$ cat src/rtl/bitlet_weight_scheduler_if.sv
// Select interface between the Bitlet weight scheduler (master) and the MAC side (slave).
// Carries the weight-vector load handshake and the per-plane select beat handshake.
interface bitlet_weight_scheduler_if #(
    parameter int DATA_WIDTH    = 8,
    parameter int VEC_LENGTH    = 32,
    parameter int MUX_SEL_WIDTH = $clog2(VEC_LENGTH)
);
    // w_in[i] is weight i, a two's-complement value of DATA_WIDTH bits
    logic [VEC_LENGTH-1:0][DATA_WIDTH-1:0]    w_in;
    logic                                     w_valid;
    logic                                     w_ready;
    logic                                     out_ready;
    logic                                     out_valid;
    logic [DATA_WIDTH-1:0][MUX_SEL_WIDTH-1:0] act_sel;
    logic [DATA_WIDTH-1:0]                    act_val;
    logic                                     last;

    modport master (
        input  w_in, w_valid, out_ready,
        output w_ready, out_valid, act_sel, act_val, last
    );

    modport slave (
        output w_in, w_valid, out_ready,
        input  w_ready, out_valid, act_sel, act_val, last
    );
endinterface

$ cat src/rtl/bitlet_weight_scheduler.sv
// Transposes a signed weight vector into bit-plane masks and streams, one beat at a time,
// the lowest remaining set lane of every plane as an activation select for the Bitlet MAC.
module bitlet_weight_scheduler #(
    parameter int DATA_WIDTH    = 8,
    parameter int VEC_LENGTH    = 32,
    parameter int MUX_SEL_WIDTH = $clog2(VEC_LENGTH)
) (
    input  logic                          clk,
    input  logic                          reset,
    bitlet_weight_scheduler_if.master     bus
);
    typedef enum logic [0:0] {
        IDLE = 1'b0,
        RUN  = 1'b1
    } state_t;

    localparam logic [VEC_LENGTH-1:0] ONE_V = VEC_LENGTH'(1'b1);

    state_t                                   state_r;
    state_t                                   state_nxt_s;
    logic [DATA_WIDTH-1:0][VEC_LENGTH-1:0]    mask_r;
    logic [DATA_WIDTH-1:0][VEC_LENGTH-1:0]    mask_nxt_s;
    logic [DATA_WIDTH-1:0][VEC_LENGTH-1:0]    mask_load_s;
    logic [DATA_WIDTH-1:0][VEC_LENGTH-1:0]    mask_clr_s;
    logic [DATA_WIDTH-1:0]                    single_s;
    logic [DATA_WIDTH-1:0]                    act_val_s;
    logic [DATA_WIDTH-1:0][MUX_SEL_WIDTH-1:0] act_sel_s;
    logic                                     out_valid_s;
    logic                                     last_s;
    logic                                     beat_done_s;
    logic                                     w_ready_s;
    logic                                     accept_s;

    // Per-plane transpose, lowest-set-lane select, and at-most-one-bit detection
    always_comb begin
        act_val_s   = '0;
        act_sel_s   = '0;
        single_s    = '0;
        mask_clr_s  = '0;
        mask_load_s = '0;
        for (int j = 0; j < DATA_WIDTH; j++) begin
            act_val_s[j]  = (state_r == RUN) && (|mask_r[j]);
            // m & (m-1) drops the lowest set bit, which is exactly the lane selected this beat
            mask_clr_s[j] = mask_r[j] & (mask_r[j] - ONE_V);
            single_s[j]   = (mask_clr_s[j] == '0);
            for (int i = VEC_LENGTH - 1; i >= 0; i--) begin
                if (mask_r[j][i] && (state_r == RUN)) begin
                    act_sel_s[j] = MUX_SEL_WIDTH'(i);
                end else begin
                    act_sel_s[j] = act_sel_s[j];
                end
            end
            for (int i = 0; i < VEC_LENGTH; i++) begin
                mask_load_s[j][i] = bus.w_in[i][j];
            end
        end
    end

    assign out_valid_s = (state_r == RUN);
    assign last_s      = out_valid_s && (&single_s);
    assign beat_done_s = out_valid_s && bus.out_ready;
    assign w_ready_s   = (state_r == IDLE) || (beat_done_s && last_s);
    assign accept_s    = bus.w_valid && w_ready_s;

    // Next-state and next-mask selection; a load on the last handshake keeps RUN with no bubble
    always_comb begin
        state_nxt_s = state_r;
        mask_nxt_s  = mask_r;
        case (state_r)
            IDLE: begin
                if (accept_s) begin
                    state_nxt_s = RUN;
                    mask_nxt_s  = mask_load_s;
                end else begin
                    state_nxt_s = IDLE;
                    mask_nxt_s  = mask_r;
                end
            end
            RUN: begin
                if (accept_s) begin
                    state_nxt_s = RUN;
                    mask_nxt_s  = mask_load_s;
                end else if (beat_done_s) begin
                    state_nxt_s = last_s ? IDLE : RUN;
                    mask_nxt_s  = mask_clr_s;
                end else begin
                    state_nxt_s = RUN;
                    mask_nxt_s  = mask_r;
                end
            end
            default: begin
                state_nxt_s = IDLE;
                mask_nxt_s  = '0;
            end
        endcase
    end

    // State register
    always_ff @(posedge clk) begin
        if (reset) begin
            state_r <= IDLE;
        end else begin
            state_r <= state_nxt_s;
        end
    end

    // Bit-plane mask register; reset discards any in-flight vector
    always_ff @(posedge clk) begin
        if (reset) begin
            mask_r <= '0;
        end else begin
            mask_r <= mask_nxt_s;
        end
    end

    assign bus.w_ready   = w_ready_s;
    assign bus.out_valid = out_valid_s;
    assign bus.act_sel   = act_sel_s;
    assign bus.act_val   = act_val_s;
    assign bus.last      = last_s;
endmodule
$ cat src/flat_wrapper.sv
// flat-port wrapper written by rule: the top's interface ports become plain ports
module bitlet_weight_scheduler_flat 
#(
    parameter int DATA_WIDTH    = 8,
    parameter int VEC_LENGTH    = 32,
    parameter int MUX_SEL_WIDTH = $clog2(VEC_LENGTH)
)
  (clk, reset, bus_w_in, bus_w_valid, bus_out_ready, bus_w_ready, bus_out_valid, bus_act_sel, bus_act_val, bus_last);
  bitlet_weight_scheduler_if #(.DATA_WIDTH(DATA_WIDTH), .VEC_LENGTH(VEC_LENGTH), .MUX_SEL_WIDTH(MUX_SEL_WIDTH)) bus_i ();
  input  logic clk;
  input  logic reset;
  input wire logic [$bits(bus_i.w_in)-1:0] bus_w_in;
  input wire logic [$bits(bus_i.w_valid)-1:0] bus_w_valid;
  input wire logic [$bits(bus_i.out_ready)-1:0] bus_out_ready;
  output wire logic [$bits(bus_i.w_ready)-1:0] bus_w_ready;
  output wire logic [$bits(bus_i.out_valid)-1:0] bus_out_valid;
  output wire logic [$bits(bus_i.act_sel)-1:0] bus_act_sel;
  output wire logic [$bits(bus_i.act_val)-1:0] bus_act_val;
  output wire logic [$bits(bus_i.last)-1:0] bus_last;
  assign bus_i.w_in = bus_w_in;
  assign bus_i.w_valid = bus_w_valid;
  assign bus_i.out_ready = bus_out_ready;
  assign bus_w_ready = bus_i.w_ready;
  assign bus_out_valid = bus_i.out_valid;
  assign bus_act_sel = bus_i.act_sel;
  assign bus_act_val = bus_i.act_val;
  assign bus_last = bus_i.last;
  bitlet_weight_scheduler #(.DATA_WIDTH(DATA_WIDTH), .VEC_LENGTH(VEC_LENGTH), .MUX_SEL_WIDTH(MUX_SEL_WIDTH)) u_core (.clk(clk), .reset(reset), .bus(bus_i));
endmodule
$ cat config.mk
export PLATFORM = ihp-sg13g2
export DESIGN_NAME = bitlet_weight_scheduler_flat
export DESIGN_NICKNAME = d
export VERILOG_FILES = /design/src/rtl/bitlet_weight_scheduler_if.sv /design/src/rtl/bitlet_weight_scheduler.sv /design/src/flat_wrapper.sv
export SDC_FILE = /design/constraint.sdc
export NUM_CORES = 1
export LEC_CHECK = 0
export BUFFER_PORTS_ARGS = -buffer_cell sg13g2_buf_4
export CAP_MARGIN = 10
export CORE_MARGIN = 20
export CORE_UTILIZATION = 40
export DETAILED_ROUTE_END_ITERATION = 8
export GPL_TIMING_DRIVEN = 0
export PLACE_DENSITY = 0.61
export SLEW_MARGIN = 20
export SYNTH_ARGS = -nofsm -noshare
export SYNTH_HDL_FRONTEND = slang
export SYNTH_SLANG_ARGS = --single-unit
$ cat constraint.sdc
create_clock -name clk -period 7.62 [get_ports clk]
set_input_delay 0.381 -clock clk [delete_from_list [all_inputs] [get_ports clk]]
set_output_delay 0.381 -clock clk [all_outputs]
set_load 0.02 [all_outputs]
==> out/metrics.csv, run 1 <==
stage,metric,value,unit
placement,PortBufs,309,
placement,Detail Placement HPWL,138,mm
placement,GPL Wtd Cong,0.665,
detailed_routing,First DRT Iteration DRCs,2413,
critical_path,R2R setup slack,2.66,ns
die,I/O pin count,311,
clock_network,CTS tree,done,
global_route,Overflow after GRT,0,
critical_path,"Req. time, crit path",7.78,ns
sta,relative slew slack,78.7,%
clock_network,clk sink count,257,
clock_network,# hold bufs at CTS,0,
critical_path,launch point of the critical path,u_core.mask_r[66],
synth,Mean Syn Cell Area,13.2,µm²
critical_path,worst r2r path cells,24,
detailed_routing,Vias/cell,6.61,
detailed_routing,DR vias,25663,
clock_network,CTS Buffer Depth,3,
detailed_routing,Metal2 Wirelength,61.8,mm
critical_path,CP peak stage delay,0.41,ns
die,Initial Util,40.8,%
synth,Syn Std Cell Area,0.0410,mm²
finish,diode count,0,
finish,Layout area overhead,23.9,%
finish,nets,4134,
sta,fmax,202,MHz
clock_network,H-tree depth,3,
detailed_routing,Metal3 routed WL,80.5,mm
synth,synthesized flop and latch total,257,
synth,top-area cell type share of the netlist area,30.7,%
die,TAP cells,0,
clock_network,"Setup Fix Bufs, Post-CTS",0,
die,DIE HEIGHT,360,µm
power_and_ir_drop,Max VDD drop,5.49,mV
synth,most frequent cell after synthesis,o21ai_1,
detailed_routing,Routed WL,162,mm
power_and_ir_drop,P_leak,3.38,µW
flow_run,max cap viols,0,
critical_path,nature of the critical path startpoint,flip-flop,
sta,max-fanout violation count,0,
sta,Setup TNS,0,ns
synth,Synth area leader,dfrbpq_1,
synth,"top cells by area, synth","dfrbpq_1, o21ai_1, mux2_1",
clock_network,post-cts resize count,0,
die,FP Rows,83,
detailed_routing,DR WL/cell,41.8,µm
die,die area,0.130,mm²
critical_path,CP Buf/Inv Count,15,
critical_path,Worst path depth,24,
die,Die W,360,µm
sta,clock skew,0.00839,ns
synth,Mapped Cells,3104,
sta,Period minus WS final,4.96,ns
synth,top cell types by occurrence after synthesis,"o21ai_1, nor2_1, dfrbpq_1",
detailed_routing,Metal4 wire length,16.5,mm
global_route,initial antenna violation count,1,
clock_network,worst skew pair latency,0.29,ns
die,core region area,0.100,mm²
critical_path,Arrival @ worst endpoint,5.12,ns
status,status,"finished, final reports clean",
critical_path,worst-path maximum fanout,8,
finish,share of post-route cells with drive strength above 1,15.8,%
sta,setup ws final,2.66,ns
global_route,Tot GR Track Use,16.0,%
global_route,number of global-route vias before repair,24641,
power_and_ir_drop,Pwr Density,91.4,mW/mm²
sta,pins over their slew limit,0,
clock_network,total CTS buffers,42,
critical_path,slowest CP cell,o21ai_1,
sta,RSZ-0062 raised after global routing,false,
global_route,first-pass GRT wire length,218,mm
critical_path,CP endpoint,u_core.mask_r[135],
hold_path,worst hold path class,in2reg,
critical_path,Worst path top cell family by delay,buffers and inverters,
global_route,largest net degree at the start of global routing,9,
clock_network,clock transition at the registers of the reported paths,0.03,ns
sta,Min Hold Slack,0.276,ns
placement,pre-CTS setup slack,2.80,ns
detailed_routing,DRC,0,
synth,Main synth FF type,dfrbpq_1,
critical_path,CP Class,reg2reg,
sta,final setup fails,0,
clock_network,Root Driver,buf_16,
detailed_routing,remaining antenna violation count,0,
finish,fin util,50.6,%
sta,Worst-Margin Slew,0.533,ns
critical_path,Crit path top cell by count,buf_1,
synth,total of warnings raised by yosys,1,
critical_path,reg-to-reg startpoint,u_core.mask_r[66],
sta,Final Hold Viols,0,
critical_path,CP endpoint kind,flip-flop,
detailed_routing,Initial DRT Pass Iterations,6,
synth,post-synthesis sequential area ratio,30.7,%
sta,final period utilization,65.1,%
synth,Cell variety after synth,33,
critical_path,Reg-to-Reg End,u_core.mask_r[135],
critical_path,"Critical Path, Cell by Cell",buf_4 > buf_1 > nor4_1 > buf_2 > buf_1 > nand4_1 > buf_2 > buf_8 > buf_1 > o21ai_1 > o21ai_1 > or4_1 > nor4_2 > and4_1 > buf_2 > a21o_2 > buf_8 > buf_16 > buf_1 > buf_16 > buf_1 > buf_16 > buf_1 > mux2_1,
registers in the layout (all words and copies together), names as in the netlist:
register / cells
u_core.mask_r: 256
u_core.bus.out_valid: 1
through the flow:
step	total power [µW]	cell area [µm²]	std cells
2_1_floorplan	2700	42800	3360
5_1_grt	4760	50700	3881
4_1_cts	4590	50700	3881
6_report	4640	50700	3881
3_3_place_gp	3120	47300	3669
3_5_place_dp	3160	48500	3830
cell type report:
class                           count  area, µm²
Timing Repair Buffer              470       5650
Clock buffer                       50       2270
Clock inverter                      1       5.44
Sequential cell                   257      12600
Fill cell                        6096      49600
Multi-Input combinational cell   2218      22700
Inverter                          160        871
Buffer                            468       4740
Tie cell                          257       1870
report_power, final:
| group | total (µW) | switching [µW] | internal [µW] |
|---|---|---|---|
| sequential | 1960 | 19.6 | 1940 |
| clock | 1440 | 487 | 954 |
| combinational | 1240 | 748 | 491 |
| total | 4640 | 1260 | 3380 |
how the worst min path moves through the flow:
stage                       from                  to  slack (ns)  cells past startpoint
2_1_floorplan  u_core.mask_r[91]   u_core.mask_r[91]        0.29                      2
3_3_place_gp   u_core.mask_r[91]   u_core.mask_r[91]        0.31                      2
3_5_place_dp   u_core.mask_r[91]   u_core.mask_r[91]        0.32                      2
4_1_cts             bus_w_in[92]  u_core.mask_r[139]        0.22                      3
5_1_grt            bus_w_in[208]   u_core.mask_r[26]        0.23                      3
6_report           bus_w_in[116]  u_core.mask_r[142]        0.28                      3
metal layers:
metal   vias up  global-route usage, %  share of wire (%)
Metal1    12056                      -                  -
Metal2    11804                   32.5                 38
Metal3     1611                   28.9                 50
Metal4      192                   1.99                 10
Metal5        -                  0.892                2.1
cells in the final DEF, fill, tap and decap left out, drive strengths merged, types with 40 or more instances in the layout:
master,netlist,layout
dfrbpq,257,257
mux2,185,185
nand4,70,70
o21ai,388,388
tiehi,1,257
or2,77,77
inv,160,161
and2,40,40
a21oi,148,148
nor3,135,135
nor4,89,89
and3,45,45
nor2b,209,209
a22oi,55,55
or4,41,41
nand2,223,223
buf,468,988
nand3,60,60
a221oi,46,46
nor2,276,276
worst min-delay path: stages:
cell     delay [ns]
buf_4          0.06
nand2_1        0.03
o21ai_1        0.05
logic make-up (layout without fill, tap and decap cells):
kind of cell    count (synthesis)  after routing  synth area share [%]
other cells                     1            257                0.0177
mux                           185            185                  8.20
compound gates                665            665                  15.8
flops                         257            257                  30.7
simple gates                 1368           1368                  31.5
buf+inv                       628           1149                  13.7
Note: power is estimated with default switching activity, not from simulation.
==> inputs of run 2 (changes only) <==
--- a/config.mk
+++ b/config.mk
@@ -11,7 +11,7 @@
 export CORE_UTILIZATION = 40
 export DETAILED_ROUTE_END_ITERATION = 8
 export GPL_TIMING_DRIVEN = 0
-export PLACE_DENSITY = 0.61
+export PLACE_DENSITY = 0.64
 export SLEW_MARGIN = 20
 export SYNTH_ARGS = -nofsm -noshare
 export SYNTH_HDL_FRONTEND = slang
==> constraint.sdc (replaced) <==
create_clock -name clk -period 4.5 [get_ports clk]
set_input_delay 0.225 -clock clk [delete_from_list [all_inputs] [get_ports clk]]
set_output_delay 0.225 -clock clk [all_outputs]
set_load 0.02 [all_outputs]
==> run 2 against run 1 <==
Global-route usage fell by 0.35 points. First-iteration DRC count up 8.3%. Critical path depth is the same. Wire length down 1.7%. Sequential share of layout area about the same. Critical path type unchanged. Largest power group unchanged.
==> out/metrics.csv, run 2 (synthesized netlist as in run 1, its figures left out) <==
stage,metric,value,unit,change
status,status,"finished, final reports clean",,
hold_path,hold path depth,3,,unchanged
die,FP Rows,83,,unchanged
global_route,largest net degree at the start of global routing,9,,unchanged
power_and_ir_drop,Pwr Density,154,mW/mm²,+69%
sta,setup ws final,0.233,ns,-2.43 ns
global_route,initial antenna violation count,1,,unchanged
sta,pins over their slew limit,0,,unchanged
power_and_ir_drop,Cell Int Power,5720,µW,+69%
detailed_routing,Initial DRT Pass Iterations,5,,-1
power_and_ir_drop,P_leak,3.37,µW,-0.33%
detailed_routing,Routed WL,159,mm,-1.7%
detailed_routing,Vias/cell,6.62,,about the same
critical_path,CP endpoint kind,flip-flop,,
global_route,first-pass GRT wire length,214,mm,-1.9%
sta,final setup fails,0,,unchanged
critical_path,CP Class,reg2reg,,
sta,RSZ-0062 raised after global routing,false,,
detailed_routing,Metal2 Wirelength,58.7,mm,-5.1%
critical_path,"Req. time, crit path",4.66,ns,-3.12 ns
placement,dpl cells,3830,,unchanged
critical_path,worst r2r path cells,24,,unchanged
critical_path,R2R setup slack,0.23,ns,-2.43 ns
clock_network,CTS Buffer Depth,3,,unchanged
finish,max reg flops,256,,unchanged
global_route,number of global-route vias before repair,24528,,-0.46%
sta,Min Hold Slack,0.120,ns,-0.156 ns
critical_path,nature of the critical path startpoint,flip-flop,,
detailed_routing,remaining antenna violation count,0,,unchanged
critical_path,CP peak stage delay,0.33,ns,-0.08 ns
clock_network,total CTS buffers,42,,unchanged
critical_path,worst-path maximum fanout,8,,unchanged
critical_path,Worst path top cell family by delay,buffers and inverters,,
sta,fmax,234,MHz,+16%
power_and_ir_drop,switch share,26.9,%,-0.16 points
detailed_routing,Metal3 routed WL,79.3,mm,-1.4%
die,DIE HEIGHT,360,µm,unchanged
detailed_routing,DR WL/cell,41.1,µm,-1.8%
critical_path,"Critical Path, Cell by Cell",buf_4 > buf_1 > nor4_1 > buf_2 > buf_1 > nand4_1 > buf_2 > buf_8 > buf_1 > o21ai_1 > nand2b_1 > nor4_1 > nand4_1 > nor4_2 > buf_8 > a21o_2 > buf_8 > buf_16 > buf_2 > buf_16 > buf_2 > buf_16 > buf_1 > mux2_1,,
detailed_routing,Metal4 wire length,18.4,mm,+12%
sta,Period minus WS final,4.27,ns,-0.691 ns
clock_network,worst skew pair latency,0.29,ns,about the same
clock_network,# hold bufs at CTS,0,,unchanged
flow_run,max cap viols,0,,unchanged
hold_path,worst hold path class,in2reg,,
die,TAP cells,0,,unchanged
sta,relative slew slack,76.9,%,-1.8 points
sta,Final Hold Viols,0,,unchanged
placement,GPL Wtd Cong,0.686,,+3.2%
power_and_ir_drop,combinational share of power,26.7,%,about the same
finish,Layout area overhead,24.0,%,about the same
finish,Finished Layout Cells,3884,,+0.077%
detailed_routing,DRC,0,,unchanged
die,I/O pin count,311,,unchanged
die,Die W,360,µm,unchanged
die,die area,0.130,mm²,unchanged
placement,Detail Placement HPWL,136,mm,-1.6%
clock_network,clock transition at the registers of the reported paths,0.03,ns,about the same
finish,Biggest register,u_core.mask_r,,
sta,clock skew,0.0120,ns,+0.00363 ns
global_route,Tot GR Track Use,15.6,%,-0.35 points
clock_network,H-tree depth,3,,unchanged
placement,Area after DPL,0.0485,mm²,unchanged
die,Initial Util,40.8,%,unchanged
sta,Worst-Margin Slew,0.578,ns,+0.0455 ns
die,core region area,0.100,mm²,unchanged
detailed_routing,First DRT Iteration DRCs,2614,,+8.3%
finish,Final Cell Area,0.0508,mm²,about the same
detailed_routing,Top Layer Used,Metal5,,
finish,most frequent cells in the layout,"buf_1, o21ai_1, buf_4",,
global_route,Overflow after GRT,0,,unchanged
power_and_ir_drop,Max VDD drop,4.57,mV,-17%
sta,max-fanout violation count,0,,unchanged
detailed_routing,DR vias,25702,,+0.15%
clock_network,clk sink count,257,,unchanged
critical_path,Arrival @ worst endpoint,4.43,ns,-0.69 ns
placement,pre-CTS setup slack,-0.320,ns,-3.12 ns
power_and_ir_drop,sequential power share,42.3,%,+0.2 points
clock_network,Root Driver,buf_16,,
critical_path,slowest CP cell,nand4_1,,
finish,share of post-route cells with drive strength above 1,15.9,%,+0.069 points
placement,PortBufs,309,,unchanged
finish,"commonest non-fill, non-tap cell in the layout",buf_1,,
power_and_ir_drop,Clk network pwr share,31.1,%,about the same
clock_network,CTS tree,done,,
sta,final period utilization,94.8,%,+30 points
critical_path,Worst path depth,24,,unchanged
finish,fin util,50.6,%,about the same
power_and_ir_drop,Switch Pwr,2110,µW,+68%
finish,nets,4136,,+0.048%
critical_path,CP Buf/Inv Count,15,,unchanged
run 2: through the flow:
step | total power [µW] | TNS (ns)
floorplan | 4580 | 0
global placement | 5270 | 0
detailed placement | 5340 | -7.38
CTS | 7750 | 0
global route | 8030 | 0
finish | 7830 | 0
run 2: final cells by class:
| class | count | area (µm²) |
|---|---|---|
| Multi-Input combinational cell | 2218 | 22700 |
| Clock inverter | 1 | 5.44 |
| Antenna cell | 1 | 5.44 |
| Clock buffer | 50 | 2270 |
| Fill cell | 6126 | 49500 |
| Sequential cell | 257 | 12600 |
| Tie cell | 257 | 1870 |
| Buffer | 468 | 4740 |
| Timing Repair Buffer | 472 | 5670 |
| Inverter | 160 | 871 |
run 2: tightest hold or removal path, cell delays in order:
cell and delay (ns):
buf_4 0.06, nand2_1 0.03, o21ai_1 0.05
run 2: timing repair:
action,in CTS,in global routing
cloned,0,0
setup endpoints to repair,30,24
gates resized for setup,2,0
setup buffers,0,2
pin swaps,0,1
run 2: power by group through the flow:
stage / logic (µW) / clock network, µW / registers (µW)
final: 2090 / 2430 / 3310
after global routing: 2200 / 2510 / 3320
after CTS: 2010 / 2420 / 3310
after detailed placement: 2010 / 0 / 3330
after global placement: 1940 / 0 / 3330
after floorplan: 1250 / 0 / 3320
run 2: metal layers:
| layer | up-vias | track usage (%) |
|---|---|---|
| Metal5 | - | 0.542 |
| Metal4 | 211 | 2.86 |
| Metal3 | 1694 | 28.7 |
| Metal2 | 11732 | 30.8 |
| Metal1 | 12065 | - |
run 2: path summary, 6_finish.rpt:
check / startpoint / endpoint
max: u_core.mask_r[66] / u_core.mask_r[130]
max reg2reg: u_core.mask_r[66] / u_core.mask_r[130]
min reg2reg: u_core.mask_r[91] / u_core.mask_r[91]
min: bus_w_in[116] / u_core.mask_r[142]
